**src/rtl/me_pkg.sv**
```systemverilog
// -----------------------------------------------------------------------------
// me_pkg
// Shared definitions for the ME result path: the default SAD width, the
// search-window centre, the motion-vector and block-index widths, and the bit
// offsets of the packed motion-vector record. The ME wrapper and the
// downstream writer both use this package.
//
// Record layout (LSB first):
//   sad    [SAD_BIT_WIDTH-1:0]
//   mv_x   [MV_W-1:0]
//   mv_y   [MV_W-1:0]
//   blk_x  [BLK_W-1:0]
//   blk_y  [BLK_W-1:0]
// -----------------------------------------------------------------------------
package me_pkg;

  localparam int SAD_BIT_WIDTH = 14;
  localparam int MV_OFFSET     = 8;
  localparam int MV_W          = 6;
  localparam int BLK_W         = 8;

  // Field offsets for a record built with the default SAD width.
  localparam int REC_SAD_LSB   = 0;
  localparam int REC_MV_X_LSB  = SAD_BIT_WIDTH;
  localparam int REC_MV_Y_LSB  = REC_MV_X_LSB + MV_W;
  localparam int REC_BLK_X_LSB = REC_MV_Y_LSB + MV_W;
  localparam int REC_BLK_Y_LSB = REC_BLK_X_LSB + BLK_W;
  localparam int REC_W         = REC_BLK_Y_LSB + BLK_W;

  // Signed motion-vector component: zero-extended search index minus the
  // window centre, kept as MV_W-bit two's complement (range -8..+23).
  function automatic logic [MV_W-1:0] mv_from_index(input logic [4:0] idx,
                                                    input int offset);
    logic [MV_W-1:0] ext;
    ext = {1'b0, idx};
    return ext - MV_W'(offset);
  endfunction

endpackage

```
**src/rtl/me_result_fifo.sv**
```systemverilog
// -----------------------------------------------------------------------------
// me_result_fifo
// Parameterized synchronous first-word-fall-through FIFO. The head entry is
// visible on data_o whenever valid_o is high. A push while full is accepted
// only if a pop happens in the same cycle; otherwise it is ignored (the
// caller decides what a drop means). A pop while empty is ignored.
//
// Ports:
//   clk_i    in   clock
//   rst_ni   in   asynchronous active-low reset (empties the FIFO)
//   push_i   in   write data_i this cycle
//   data_i   in   WIDTH-bit entry to write
//   pop_i    in   consume the head entry this cycle
//   data_o   out  head entry (stable until popped)
//   valid_o  out  FIFO holds at least one entry
//   full_o   out  FIFO holds DEPTH entries
// -----------------------------------------------------------------------------
module me_result_fifo #(
  parameter int WIDTH = 42,
  parameter int DEPTH = 4
) (
  input  logic             clk_i,
  input  logic             rst_ni,
  input  logic             push_i,
  input  logic [WIDTH-1:0] data_i,
  input  logic             pop_i,
  output logic [WIDTH-1:0] data_o,
  output logic             valid_o,
  output logic             full_o
);

  localparam int AW = $clog2(DEPTH);
  localparam int CW = AW + 1;

  logic [WIDTH-1:0] mem_q [DEPTH];
  logic [AW-1:0]    wr_ptr_q, wr_ptr_d;
  logic [AW-1:0]    rd_ptr_q, rd_ptr_d;
  logic [CW-1:0]    count_q, count_d;
  logic             valid_q, valid_d;
  logic             full_q, full_d;
  logic             do_push_s;
  logic             do_pop_s;

  // A full FIFO still takes a push when the head leaves in the same cycle.
  assign do_pop_s  = pop_i & valid_q;
  assign do_push_s = push_i & (~full_q | do_pop_s);

  // Next-state pointers, occupancy and registered flags.
  always_comb begin
    wr_ptr_d = wr_ptr_q;
    rd_ptr_d = rd_ptr_q;
    count_d  = count_q;
    if (do_push_s) begin
      wr_ptr_d = wr_ptr_q + AW'(1);
    end else begin
      wr_ptr_d = wr_ptr_q;
    end
    if (do_pop_s) begin
      rd_ptr_d = rd_ptr_q + AW'(1);
    end else begin
      rd_ptr_d = rd_ptr_q;
    end
    case ({do_push_s, do_pop_s})
      2'b10:   count_d = count_q + CW'(1);
      2'b01:   count_d = count_q - CW'(1);
      default: count_d = count_q;
    endcase
    valid_d = (count_d != CW'(0));
    full_d  = (count_d == CW'(DEPTH));
  end

  // Control state registers.
  always_ff @(posedge clk_i or negedge rst_ni) begin
    if (!rst_ni) begin
      wr_ptr_q <= '0;
      rd_ptr_q <= '0;
      count_q  <= '0;
      valid_q  <= 1'b0;
      full_q   <= 1'b0;
    end else begin
      wr_ptr_q <= wr_ptr_d;
      rd_ptr_q <= rd_ptr_d;
      count_q  <= count_d;
      valid_q  <= valid_d;
      full_q   <= full_d;
    end
  end

  // Storage; cleared on reset so the head output reads zero while empty.
  always_ff @(posedge clk_i or negedge rst_ni) begin
    if (!rst_ni) begin
      for (int i = 0; i < DEPTH; i++) begin
        mem_q[i] <= '0;
      end
    end else if (do_push_s) begin
      mem_q[wr_ptr_q] <= data_i;
    end
  end

  assign data_o  = mem_q[rd_ptr_q];
  assign valid_o = valid_q;
  assign full_o  = full_q;

endmodule

```
**src/rtl/me_result_collector.sv**
```systemverilog
// -----------------------------------------------------------------------------
// me_result_collector
// Sink at the output of the ME engine. Each 0->1 transition of data_valid
// captures one result, converts the column/row search indices into a signed
// motion vector, tags it with the block coordinates inside the frame and
// pushes the record into a small FWFT FIFO for a valid/ready writer.
//
// Optional feature: define ME_COLLECT_SADACC_EN to add frame_sad_o, the SAD
// total of the last completed frame (updated together with frame_done_o).
//
// Ports:
//   clk           in   clock
//   rst           in   asynchronous active-low reset
//   frame_start   in   synchronous frame restart (clears position/accumulator)
//   MSAD          in   minimum SAD
//   MSAD_column   in   column index of the minimum
//   MSAD_row      in   row index of the minimum
//   data_valid    in   result-valid level; captured on its rising edge
//   mv_data_o     out  {blk_y, blk_x, mv_y, mv_x, sad}
//   mv_valid_o    out  FIFO head valid
//   mv_ready_i    in   downstream accept
//   frame_done_o  out  one-cycle pulse after the last block of a frame
//   overflow_o    out  sticky: a record was dropped on a full FIFO
//   frame_sad_o   out  (ME_COLLECT_SADACC_EN only) last frame SAD total
// -----------------------------------------------------------------------------
module me_result_collector
  import me_pkg::*;
#(
  parameter int SAD_BIT_WIDTH = me_pkg::SAD_BIT_WIDTH,
  parameter int MV_OFFSET     = me_pkg::MV_OFFSET,
  parameter int BLOCKS_X      = 40,
  parameter int BLOCKS_Y      = 30,
  parameter int FIFO_DEPTH    = 4
) (
  input  logic                        clk,
  input  logic                        rst,
  input  logic                        frame_start,
  input  logic [SAD_BIT_WIDTH-1:0]    MSAD,
  input  logic [4:0]                  MSAD_column,
  input  logic [4:0]                  MSAD_row,
  input  logic                        data_valid,
  output logic [SAD_BIT_WIDTH+27:0]   mv_data_o,
  output logic                        mv_valid_o,
  input  logic                        mv_ready_i,
  output logic                        frame_done_o,
  output logic                        overflow_o
`ifdef ME_COLLECT_SADACC_EN
  ,
  output logic [SAD_BIT_WIDTH+11:0]   frame_sad_o
`endif
);

  localparam int RW = SAD_BIT_WIDTH + 28;

  logic             dv_q;
  logic             cap_s;
  logic [BLK_W-1:0] blk_x_q, blk_x_d;
  logic [BLK_W-1:0] blk_y_q, blk_y_d;
  logic [BLK_W-1:0] tag_x_s, tag_y_s;
  logic             x_last_s, y_last_s;
  logic             frame_done_q, frame_done_d;
  logic             overflow_q, overflow_d;
  logic [MV_W-1:0]  mv_x_s, mv_y_s;
  logic [RW-1:0]    rec_s;
  logic             fifo_valid_s;
  logic             fifo_full_s;
  logic [RW-1:0]    fifo_data_s;

  // dv_q resets high so a level already high after reset is not an edge.
  assign cap_s = data_valid & ~dv_q;

  // A coincident frame_start makes this capture the first block of a frame.
  assign tag_x_s  = frame_start ? '0 : blk_x_q;
  assign tag_y_s  = frame_start ? '0 : blk_y_q;
  assign x_last_s = (tag_x_s == BLK_W'(BLOCKS_X - 1));
  assign y_last_s = (tag_y_s == BLK_W'(BLOCKS_Y - 1));

  assign mv_x_s = mv_from_index(MSAD_column, MV_OFFSET);
  assign mv_y_s = mv_from_index(MSAD_row, MV_OFFSET);
  assign rec_s  = {tag_y_s, tag_x_s, mv_y_s, mv_x_s, MSAD};

  // Block position, frame completion and overflow next state.
  always_comb begin
    blk_x_d      = tag_x_s;
    blk_y_d      = tag_y_s;
    frame_done_d = 1'b0;
    overflow_d   = overflow_q;
    if (cap_s) begin
      if (x_last_s) begin
        blk_x_d = '0;
        if (y_last_s) begin
          blk_y_d      = '0;
          frame_done_d = 1'b1;
        end else begin
          blk_y_d = tag_y_s + BLK_W'(1);
        end
      end else begin
        blk_x_d = tag_x_s + BLK_W'(1);
      end
      // Drop only when full and the head is not leaving this cycle.
      if (fifo_full_s && !(fifo_valid_s && mv_ready_i)) begin
        overflow_d = 1'b1;
      end else begin
        overflow_d = overflow_q;
      end
    end else begin
      blk_x_d = tag_x_s;
    end
  end

  // Edge detector, position counters and status flags.
  always_ff @(posedge clk or negedge rst) begin
    if (!rst) begin
      dv_q         <= 1'b1;
      blk_x_q      <= '0;
      blk_y_q      <= '0;
      frame_done_q <= 1'b0;
      overflow_q   <= 1'b0;
    end else begin
      dv_q         <= data_valid;
      blk_x_q      <= blk_x_d;
      blk_y_q      <= blk_y_d;
      frame_done_q <= frame_done_d;
      overflow_q   <= overflow_d;
    end
  end

  me_result_fifo #(
    .WIDTH (RW),
    .DEPTH (FIFO_DEPTH)
  ) u_fifo (
    .clk_i   (clk),
    .rst_ni  (rst),
    .push_i  (cap_s),
    .data_i  (rec_s),
    .pop_i   (mv_ready_i),
    .data_o  (fifo_data_s),
    .valid_o (fifo_valid_s),
    .full_o  (fifo_full_s)
  );

  assign mv_data_o    = fifo_data_s;
  assign mv_valid_o   = fifo_valid_s;
  assign frame_done_o = frame_done_q;
  assign overflow_o   = overflow_q;

`ifdef ME_COLLECT_SADACC_EN
  localparam int AW = SAD_BIT_WIDTH + 12;

  logic [AW-1:0] acc_q, acc_d;
  logic [AW-1:0] acc_base_s;
  logic [AW-1:0] acc_sum_s;
  logic [AW-1:0] frame_sad_q, frame_sad_d;

  assign acc_base_s = frame_start ? '0 : acc_q;
  assign acc_sum_s  = acc_base_s + {{12{1'b0}}, MSAD};

  // Running SAD sum; the completed total is latched with frame_done.
  always_comb begin
    acc_d       = acc_base_s;
    frame_sad_d = frame_start ? '0 : frame_sad_q;
    if (cap_s) begin
      if (x_last_s && y_last_s) begin
        frame_sad_d = acc_sum_s;
        acc_d       = '0;
      end else begin
        acc_d = acc_sum_s;
      end
    end else begin
      acc_d = acc_base_s;
    end
  end

  // Accumulator and latched frame total.
  always_ff @(posedge clk or negedge rst) begin
    if (!rst) begin
      acc_q       <= '0;
      frame_sad_q <= '0;
    end else begin
      acc_q       <= acc_d;
      frame_sad_q <= frame_sad_d;
    end
  end

  assign frame_sad_o = frame_sad_q;
`endif

endmodule

```
**config.mk**
```make
export PLATFORM = asap7
export DESIGN_NAME = me_result_collector
export DESIGN_NICKNAME = d
export VERILOG_FILES = /design/src/rtl/me_pkg.sv /design/src/rtl/me_result_fifo.sv /design/src/rtl/me_result_collector.sv
export SDC_FILE = /design/constraint.sdc
export NUM_CORES = 1
export LEC_CHECK = 0
export BUFFER_PORTS_ARGS = -buffer_cell BUFx4_ASAP7_75t_R
export CAP_MARGIN = 20
export CORE_UTILIZATION = 55
export CORNER = WC
export DETAILED_ROUTE_END_ITERATION = 12
export PLACE_DENSITY = 0.74
export SETUP_SLACK_MARGIN = 10.0
export SYNTH_ARGS = -nofsm -noshare
export SYNTH_HDL_FRONTEND = slang
export SYNTH_SLANG_ARGS = --single-unit
```
**constraint.sdc**
```tcl
# times in ps, capacitances in fF
create_clock -name clk -period 410 [get_ports clk]
set_clock_uncertainty 20 [all_clocks]
set_input_delay 20.5 -clock clk [delete_from_list [all_inputs] [get_ports clk]]
set_output_delay 20.5 -clock clk [all_outputs]
set_load 3 [all_outputs]
```
==> out/summary.md, run 1 <==
The run finished, with violations left. The checks that failed: negative setup slack. The cell depth of the worst hold path works out to 5. By count the netlist is led by AO21x1 (253), DFFASRHQNx1 (196), NOR2x1 (184). The run gives 5 as the number of iterations in the first detailed-routing pass. The count of filler cells inserted in the layout is 991. Counting cells, the worst reg-to-reg path comes to 9. The tools report the internal portion of total power as 1.59 mW.

The fraction of post-synthesis cell area in the top cell type by area was 0.512. The tools report the worst-skew pair later-pin latency as 128 ps. The die is 18.2 µm tall. The fraction of registers with async set or reset after synthesis is 1.00, and the worst slew margin relative to its limit is 0.373. The worst setup path category is flop to primary output. The worst setup path is captured at a primary output. The via count of the first global-routing pass is 10,035. The parity-gate share of the synthesized area counting xor and xnor cells is 0.0133, and the area added between synthesis and finish is 43.2%. The highest cell delay on the worst timing path was 94 ps; the largest net degree at the start of global routing was 55.

The detailed router put a total of 1.14 mm of wire on M2. After layout, the design draws a total of 2.51 mW. The core region is 258 µm². TritonCTS built the clock tree. Setup violations remaining at the end of the flow were counted as 168. Max-cap violations in this run came to 0. The peak supply drop was 8.40 mV; the net total in the final layout was 1,533.

The horizontal die dimension works out to 18.2 µm. The final core area utilization is 0.805. In the routed layout, each cell is associated on average with a via count of 6.99. Derived from the worst setup path, the maximum achievable clock frequency is 1.96 GHz.

0 antenna diodes ended up in the layout. The run gives 2780 nW as the cell leakage power. The die covers 333 µm².

The area share of fa/ha/maj cells after synthesis was 0.00141. STA classifies the critical path startpoint as a flop. The number of clock buffers added by TritonCTS is 17.

Setup repair after global routing could not meet its margin everywhere. The all-layer global routing usage came out at 0.115. Synthesis produced a netlist whose cell count is 1,027. For this run, the leading register cell type out of synthesis is DFFASRHQNx1.

The tools report the effective utilization at floorplan as 0.562. The transition time of the tightest slew-check pin was 201 ps. The most instantiated library cell after synthesis is AO21x1.

The power density over the cells is 12,100 nW/µm². Traced cell by cell, the critical path runs through BUFx6f -> BUFx12f -> BUFx12f -> NAND2x1 -> OA211x2 -> AO21x1 -> BUFx6f. The part of the total power dissipated in sequential elements came out at 0.317. In the routed design, unresolved DRC markers number 0.

The sequential share of the synthesized area came out at 0.512. The H-tree was split into 4 levels. The reported net switching power came out at 915 µW. At the end of routability-driven placement, the weighted congestion stood at 0.544. The final max-slew violation count was 0. By area, the combinational part of the netlist is dominated by compound AO/OA/AOI/OAI gates. Once detail routing completed, the nets flagged for antenna violations numbered 0.

Wire length of the first global-routing pass: 5.05 mm. The vias after detailed routing is 11,418. For this block, the routed nets add up to 3.57 mm of wire.

The total number of clock tree sinks came out at 196. Type of the most critical hold path: input port to flop. The part of the power in combinational logic is 0.547.

The synthesized-area fraction occupied by ao, oa, aoi and oai cells works out to 0.206. The post-synthesis simple-gate area fraction is 0.200. After floorplanning, the core was divided into 59 placement rows. Final-layout worst hold slack: 5.25 ps. The total length of routed M3 wires was 1.95 mm; the sum of negative setup slack was -5964 ps.

The clock group share of total power is 0.136. In this run the worst path has a maximum fanout of 7. STA puts the critical path data arrival time at 471 ps. The tools report the clock tree root buffer cell as BUFx4.

The run gives 1.84 mm as the post-detailed-placement half-perimeter wirelength. Input and output buffers added on the ports amount to 73. The average cell area after synthesis is 0.141 µm², and the routed length on M4 is 427 µm. Sorting the synthesized cells by area gives the leading types as DFFASRHQNx1 (51%), AO21x1 (15%), NOR2x1 (11%).

The tools report the final number of hold-violating endpoints as 0. The cell with the biggest individual delay on the critical path was DFFASRHQNx1. Total I/O pin count: 74. The share of the clock period used by the worst path is 1.25, and the maximum buffer depth of the clock tree is 2. Clock-pin slew was measured on the worst setup and hold paths at 26 ps.

Register bit count reported by yosys: 196. Summed over all layers, the global routing overflow is 0. After the first detailed-routing iteration, the DRC count stood at 330.

The fraction of final layout cells with drive strength greater than 1 was 0.397. The required time at the endpoint of the critical path is 370 ps. The number of distinct standard cells referenced by the synthesized netlist is 29, and the synthesis warning total is 1. The mapped netlist covers 145 µm².

The synthesized design spends more area on one cell type than any other, namely DFFASRHQNx1. Dividing the detail-routed wire length by the instance count gives 2.18 µm. The post-layout worst setup margin was -101 ps; the switching fraction of total power was 0.365. The worst path in the final design needs a cycle of 511 ps, including I/O delays and setup.
## logic make-up (layout without fill, tap and decap cells)
group           after synthesis  after routing
flops                       196            196
simple gates                327            328
buf+inv                     169            462
xor+xnor                     12             12
fa+ha+maj                     1              1
other cells                   1            196
compound gates              321            321
## cell usage in the layout, fill, tap and decap left out, types with 7 or more instances in the layout
master and count:
AO21x1 252, DFFASRHQNx1 196, TIEHIx1 196, BUFx2 143
INVx1 99, NOR2x2 99, NOR2x1 85, BUFx6f 69
BUFx12f 56, NAND2x1 47, OA211x2 43, AND2x4 40
BUFx4 40, BUFx10 19, OA21x2 15, BUFx3 13
AND2x2 11, XNOR2x2 10, OR4x1 8, BUFx4f 8
AOI21x1 7
## metrics by stage
stage / instance area, µm² / cells / setup WS, ps
3_5_place_dp: 169 / 1418 / -12.0
3_3_place_gp: 169 / 1418 / -6.19
6_report: 208 / 1634 / -101
4_1_cts: 193 / 1593 / -102
5_1_grt: 208 / 1634 / -121
2_1_floorplan: 159 / 1222 / -31.2
## metal layers
metal | global-route usage | part of all wire | vias to the layer above
M2 | 0.270 | 0.32 | 6393
M6 | 0 | 0 | 0
M3 | 0.247 | 0.55 | 858
M1 | - | - | 4102
M4 | 0.0225 | 0.12 | 65
M5 | 0.0200 | 0.015 | 0
M7 | 0 | 0 | -
## path summary, 6_finish.rpt
check                                               startpoint                            end  slack [ps]
worst max-delay path            u_fifo.rd_ptr_q[0]$_DFFE_PN0P_                  mv_data_o[26]        -101
worst min-delay path                                  MSAD[13]  u_fifo.mem_q[139]$_DFFE_PN0P_           5
worst max register to register        u_fifo.valid_o$_DFF_PN0_   u_fifo.mem_q[89]$_DFFE_PN0P_         -39
worst min register to register   u_fifo.mem_q[107]$_DFFE_PN0P_  u_fifo.mem_q[107]$_DFFE_PN0P_          67
max in group asynchronous                                  rst   u_fifo.mem_q[95]$_DFFE_PN0P_         195
min in group asynchronous                                  rst   u_fifo.mem_q[30]$_DFFE_PN0P_          21
## critical path, delay by kind of cell (launching register included)
family | cells | cell delay, ps
AOI/OAI and AO/OA | 2 | 97
buffers and inverters | 4 | 133
DFF | 1 | 94
and+or+nand+nor | 1 | 14
## cell type report
| type | instances | area [µm²] | share of cell area |
|---|---|---|---|
| Tap cell | 118 | 3.44 | 0.0166 |
| Clock buffer | 24 | 4.27 | 0.0206 |
| Sequential cell | 196 | 74.3 | 0.357 |
| Inverter | 102 | 4.51 | 0.0217 |
| Multi-Input combinational cell | 662 | 70.1 | 0.337 |
| Timing Repair Buffer | 328 | 41.7 | 0.201 |
| Tie cell | 196 | 8.57 | 0.0412 |
| Clock inverter | 8 | 0.991 | 0.00477 |
## flip-flops by register name (all words and copies together) (netlist names)
signal	cells
u_fifo.mem_q	168
blk_x_q	8
blk_y_q	8
u_fifo.count_q	3
u_fifo.rd_ptr_q	2
u_fifo.wr_ptr_q	2
dv_q	1
frame_done_o	1
overflow_o	1
u_fifo.full_o	1
u_fifo.valid_o	1
## power by group through the flow
stage	clock network, mW	registers (mW)	logic, mW
finish	0.340	0.796	1.37
global route	0.354	0.804	1.42
CTS	0.340	0.772	1.25
detailed placement	0	0.778	1.05
global placement	0	0.775	1.04
floorplan	0	0.767	0.820
## repair_timing
| item | 4_1_cts | 5_1_grt |
|---|---|---|
| setup endpoints to repair | 176 | 225 |
| setup buffers | 15 | 17 |
| pin swaps | 40 | 18 |
| endpoints found under the hold margin | 333 | 2 |
| hold buffers | 107 | 2 |
| cloned | 21 | 23 |
Note: power is estimated with default switching activity, not from simulation.
==> run 2: changes to the inputs <==
MAX_ROUTING_LAYER = M5   (was not set)
==> run 2 against run 1 <==
Largest cell class unchanged. Combinational power is 6% lower. Total power is 3.1% lower. The flow still finishes with violations (negative setup slack). Sequential power is 0.5% lower. Core utilization is 1.4 points lower. Critical path depth is 1 lower. Sequential share of layout area is 0.64 points higher. Via count is 3.0% lower. Clock power is 2% higher.
==> out/summary.md, run 2 (same netlist as run 1, synthesis figures left out) <==
Register with the highest flop count: u_fifo.mem_q. The worst setup path is captured at a primary output. Relative to the synthesized area, the layout overhead comes to 40.7%. The tools report the required time at the endpoint of the critical path as 370 ps. The run gives 0.142 as the clock group share of total power. The ratio of routed vias to standard cells is 6.86.

The M4 global-route usage came out at 0.0175. For the effective utilization at floorplan, the log shows 0.562. In this run the worst hold path is classified as input port to flop. The tool flagged a number of max-cap violations equal to 0. The highest cell delay on the worst timing path is 96 ps, and the post-layout worst setup margin is -102 ps.

For the peak supply drop, the log shows 8.04 mV. The flow ran to the end, but the final reports show violations. The signal on the critical path passes through BUFx6f -> BUFx12f -> NAND2x1 -> OA211x2 -> AO21x1 -> BUFx6f. The flip-flop count of the largest register after layout was 168.

The run gives 9,764 as the via count of the first global-routing pass. Iteration-0 DRC count of the detailed router: 226. The total area inside the core boundary comes to 258 µm².

For the sum of negative setup slack, the log shows -5204 ps. The worst path in the final design needs a cycle of 512 ps, including I/O delays and setup. The part of the power in combinational logic came out at 0.532.

The tools report the final max-slew violation count as 0. The H-tree was split into 4 levels. Counting instances, the worst hold path has a depth of 5. The cell leakage power is 2680 nW. Cell repeated most along the worst path: BUFx6f. The most used routing layer in global routing was M2. The most frequent standard cell in the layout excluding fill and tap cells was AO21x1.

Fraction of final layout cells with drive strength greater than 1: 0.384. On the critical path, the stage with the largest delay is an instance of DFFASRHQNx1. The path length in cells of the critical path was 6; the final number of hold-violating endpoints was 0. TritonCTS built the clock tree. The floorplan step set the die width to 18.2 µm.

Together, buffers and inverters on the worst path number 3. The tools report the number of iterations in the first detailed-routing pass as 4. The top cell types in the final layout, fill and taps aside, are AO21x1 (252), DFFASRHQNx1 (196), TIEHIx1 (196).

The repair_antennas step left the layout with diodes totalling 0. The die extent in y was 18.2 µm; the aggregate global routing overflow was 0. The share of the clock period used by the worst path was 1.25. The reported net switching power is 880 µW. The largest registers in the layout are u_fifo.mem_q x168, blk_x_q x8, blk_y_q x8.

The routed layout has 11,076 vias. The clock net in this run drives a total of 196 sinks. The all-layer global routing usage came out at 0.145. After detailed routing, the total wire length is 3.43 mm. Count of buffers inserted at the top-level ports: 73. For this run, the post-layout net count is 1,514. The checks that failed: negative setup slack. The switching fraction of total power works out to 0.362. The worst setup path is of the flop to primary output kind. The arrival time at the worst endpoint came out at 472 ps. For the die area, the log shows 333 µm². The worst-skew pair later-pin latency was 129 ps; the number of failing setup endpoints in the final timing report was 154. For the pin with the worst max-slew slack, the measured transition is 188 ps. Entering global routing, the biggest net connects 60 pins. The root buffer cell chosen for the clock tree is BUFx4. Final-layout worst hold slack: 5.63 ps. The count of antenna-violating nets left after detailed routing was 0. After filler insertion, the fill cell instance count of the layout stands at 1,118.

Dividing the detail-routed wire length by the instance count gives 2.13 µm. The M3 layer usage reported by global route was 0.238; the clock transition at the registers of the reported paths was 28 ps. The cell type group with the largest total delay on the critical path was buffers and inverters.

The routing usage on M2 is 0.268, and the internal portion of total power is 1.55 mW. The peak fanout along the critical path was 26. The wire length of the first global-routing pass is 4.94 mm. Once detailed placement completed, the half-perimeter wirelength came to 1.81 mm. Part of the total power dissipated in sequential elements: 0.326.

The number of rows created at floorplan is 59. The total design power is 2.43 mW, and the number of buffers created by CTS is 17. Setup repair after global routing could not meet its margin everywhere. The number of cell instances on the worst register-to-register path came out at 9. Power spread over the standard cell area amounts to 11,900 nW/µm². The startpoint kind of the worst setup timing path was a flop. The placer congestion estimate is 0.582. The logs give 74 for the total I/O pin count and 0.413 for the worst slew margin relative to its limit.

The longest clock path from root to sink contains 2 buffers. The run gives 0 as the DRC violation count after routing. Static timing analysis puts the maximum clock frequency at 1.95 GHz.
==> run 2: changes by cell type in the layout (fill, tap and decap cells not counted), moves of 3 or more <==
cell | previous run | this run
INVx4 | 5 | 1
AND2x2 | 11 | 20
BUFx4 | 40 | 44
BUFx6f | 69 | 54
BUFx4f | 8 | 2
BUFx8 | 2 | 5
INVx3 | 0 | 3
NOR2x2 | 99 | 94
AND2x4 | 40 | 31
BUFx12f | 56 | 53
BUFx2 | 143 | 140
NOR2x1 | 85 | 90
==> run 2: tightest hold or removal path, cell delays in order <==
cell and delay, ps:
BUFx2 19, BUFx4 40, BUFx2 49, INVx1 21, AND3x1 26
==> run 2: worst paths after layout <==
| kind | endpoint | startpoint | slack (ps) |
|---|---|---|---|
| worst max-delay path | mv_data_o[12] | u_fifo.rd_ptr_q[0]$_DFFE_PN0P_ | -102 |
| worst min-delay path | blk_y_q[1]$_DFF_PN0_ | frame_start | 6 |
| worst max register to register | u_fifo.mem_q[28]$_DFFE_PN0P_ | u_fifo.valid_o$_DFF_PN0_ | -28 |
| worst min register to register | u_fifo.mem_q[107]$_DFFE_PN0P_ | u_fifo.mem_q[107]$_DFFE_PN0P_ | 67 |
| max in group asynchronous | dv_q$_DFF_PN1_ | rst | 212 |
| min in group asynchronous | u_fifo.mem_q[37]$_DFFE_PN0P_ | rst | 41 |
==> run 2: metrics by stage <==
stage / worst slack (ps) / instances / utilization / area, µm²
4_1_cts: -103 / 1577 / 0.738 / 191
2_1_floorplan: -31.2 / 1222 / - / 159
3_5_place_dp: -10.4 / 1418 / 0.656 / 169
5_1_grt: -119 / 1615 / 0.791 / 204
3_3_place_gp: -8.27 / 1418 / 0.656 / 169
6_report: -102 / 1615 / 0.791 / 204
==> run 2: layer usage <==
metal	wire length, µm	share of wire	vias to the layer above
M1	-	-	4064
M2	1130	0.33	6153
M3	1830	0.53	796
M4	419	0.12	63
M5	56	0.016	0
M6	0	0	0
M7	0	0	-
==> run 2: power by group through the flow <==
stage / Clock [mW] / Combinational, mW / Sequential [mW]
after floorplan: 0 / 0.820 / 0.767
after global placement: 0 / 1.04 / 0.775
after detailed placement: 0 / 1.05 / 0.777
after CTS: 0.346 / 1.17 / 0.771
after global routing: 0.359 / 1.35 / 0.800
final: 0.346 / 1.29 / 0.792
==> run 2: timing repair <==
item / 4_1_cts / 5_1_grt
hold buffers: 106 / 2
setup buffers: 10 / 19
pin swaps: 25 / 18
gates cloned: 11 / 21
setup endpoints to repair: 175 / 216
hold endpoints to repair: 332 / 3
==> run 2: area by class of cell <==
cell class,count,area [µm²],share of cell area
Timing Repair Buffer,309,38.6,0.189
Clock buffer,24,4.45,0.0218
Multi-Input combinational cell,662,69.2,0.339
Tie cell,196,8.57,0.0420
Tap cell,118,3.44,0.0169
Clock inverter,8,1.17,0.00571
Sequential cell,196,74.3,0.364
Inverter,102,4.49,0.0220
==> run 3: changes to the inputs <==
--- a/constraint.sdc
+++ b/constraint.sdc
@@ -4,3 +4,3 @@
 set_input_delay 20.5 -clock clk [delete_from_list [all_inputs] [get_ports clk]]
 set_output_delay 20.5 -clock clk [all_outputs]
-set_load 3 [all_outputs]
+set_load 0.5 [all_outputs]
==> run 3 against run 2 <==
The run still ends with negative setup slack unresolved. Combinational power fell by 7%. Worst hold slack got worse by 0.93 ps. Critical path depth unchanged. Clock power grew 3%. Total power decreased by 3.9%. Non-clock buffer count grew 29. Final cell count increased by 1.8%. Register-to-register slack worse by 12 ps. First-iteration DRC count increased by 19%. Via count increased by 5.0%. Critical endpoint is now mv_data_o[9]. Highest routed layer unchanged.
==> out/summary.md, run 3 (same netlist as run 1, synthesis figures left out) <==
Net total in the final layout: 1,543. The tree is rooted in a BUFx4. The run finished, with violations left. After layout, the design draws a total of 2.34 mW. The number of iterations in the first detailed-routing pass is 4.

The arrival time at the worst endpoint is 479 ps. The peak supply drop was 6.68 mV; the worst slew margin relative to its limit was 0.366. The repair_antennas step left the layout with diodes totalling 0.

The detailed router put a total of 1.19 mm of wire on M2. After detailed routing, the M4 layer carries 462 µm of wire. Clock latency on the worst-skew pair, taken at its later pin, is 131 ps.

The register with the most flip-flops in the layout has 168 of them. The logs give 212 for the number of failing setup endpoints in the final timing report and 1.93 GHz for the fmax. Type of the most critical hold path: input port to flop. The power density over the cells is 11,300 nW/µm². Via count of the first global-routing pass: 9,688. The total number of clock tree sinks is 196, and the ratio of routed vias to standard cells is 7.07. The first routing iteration left 269 violations.

The worst setup path category was flop to primary output. The die covers 333 µm². The number of clock buffers added by TritonCTS is 17. The tools report the final number of hold-violating endpoints as 0.

Summing all placed instances gives a cell area of 168 µm². For this run the aggregate overflow at the end of global routing stands at 0. The worst slack at placement is -14.1 ps, and the area added between synthesis and finish is 42.2%. The checks that failed: negative setup slack.

The transition time of the tightest slew-check pin works out to 203 ps. The all-layer global routing usage was 0.144; the horizontal die dimension was 18.2 µm. The highest routing layer actually used was M5. For the post-layout worst setup margin, the log shows -109 ps. The run gives 74 as the total I/O pin count. The count of buffers added on input and output ports is 73. Ranked by flip-flop count, first place goes to u_fifo.mem_q. For the final design area excluding fillers, the log shows 206 µm².

Along the worst path, the maximum fanout reaches 17. The effective utilization at floorplan was 0.562; the DRC violation count after routing was 0. The minimum clock period was 519 ps; the cell leakage power was 2770 nW. The run gives 370 ps as the required time at the endpoint of the critical path. The routed layout has 11,625 vias.

In this run the core area contains 59 standard-cell rows. The first global-routing pass estimated 4.89 mm of wire. Routability-driven placement finished with a final weighted congestion of 0.602. The routed design uses 2.09 mm of M3 wire. The largest registers in the layout are u_fifo.mem_q x168, blk_x_q x8, blk_y_q x8. The fraction of final layout cells with drive strength greater than 1 was 0.375. Setup repair after global routing could not meet its margin everywhere. For the final max-slew violation count, the log shows 0. The floorplan step defined a core boundary enclosing 258 µm². The most frequent standard cell in the layout excluding fill and tap cells is AO21x1. The H-tree was split into 4 levels. The longest clock path from root to sink contains 2 buffers. For the total length of routed wires, the log shows 3.82 mm.

The endpoint type of the worst setup path was a primary output. After detailed routing, the average wire length per cell comes to 2.32 µm. Share of the clock period used by the worst path: 1.27.

The die is 18.2 µm tall. The top cell types in the final layout, fill and taps aside, are AO21x1 (252), DFFASRHQNx1 (196), TIEHIx1 (196). The worst setup path is launched from a flop. The number of maximum-capacitance violations came out at 0. The detail route stage leaves a number of antenna-violating nets equal to 0. Post-detailed-placement half-perimeter wirelength: 1.83 mm. The largest net degree at the start of global routing was 77; the clock transition at the registers of the reported paths was 29 ps. TritonCTS built the clock tree.
==> run 3: final cells by class <==
type	instances	area (µm²)
repair buffers	338	41.5
clock buffers	19	3.78
inverters	102	4.51
multi-input cells	662	67.7
tie cells	196	8.57
flip-flops and latches	196	74.3
well taps	118	3.44
clock inverters	13	2.61
fillers	1033	51.7
==> run 3: per-stage QoR <==
stage	utilization	instances	TNS [ps]	hold WS (ps)
final	0.800	1644	-7094	4.70
after global routing	0.800	1644	-8367	1.54
after CTS	0.724	1571	-4041	0.633
after detailed placement	0.649	1418	-126	25.2
after global placement	0.649	1418	-23.4	25.8
after floorplan	-	1222	-244	-42.3
==> run 3: metal layers <==
metal  up-vias  GRT usage
M1        4122          -
M2        6504      0.260
M3         913      0.240
M4          86     0.0190
M5           0     0.0194
M6           0          -
M7           -          -
==> run 3: report_power, final <==
part / switching, mW / total [mW] / internal, mW
sequential: 0.144 / 0.781 / 0.637
clock: 0.186 / 0.357 / 0.171
combinational: 0.496 / 1.20 / 0.701
==> run 3: critical path, stage by stage (launching register included) <==
cell and delay [ps]:
DFFASRHQNx1 102, BUFx6f 51, BUFx12f 40, NAND2x1 18, OA211x2 58, AO21x1 37, BUFx4 41
==> run 3: path summary, 6_finish.rpt <==
path / start / end / slack [ps] / cells after the start
hold / removal: frame_start / u_fifo.mem_q[78]$_DFFE_PN0P_ / 5 / 5
max in group asynchronous: rst / dv_q$_DFF_PN1_ / 201 / 6
min in group asynchronous: rst / u_fifo.mem_q[146]$_DFFE_PN0P_ / 24 / 6
setup / recovery: u_fifo.rd_ptr_q[0]$_DFFE_PN0P_ / mv_data_o[9] / -109 / 6
setup reg to reg: dv_q$_DFF_PN1_ / blk_y_q[3]$_DFF_PN0_ / -40 / 7
hold reg to reg: u_fifo.mem_q[59]$_DFFE_PN0P_ / u_fifo.mem_q[59]$_DFFE_PN0P_ / 66 / 1
==> run 3: repair_timing <==
item	in CTS	in global routing
hold buffers	108	1
cloned	7	33
setup buffers	6	42
pin swaps	12	37
endpoints found under the setup margin	207	222
endpoints found under the hold margin	304	1
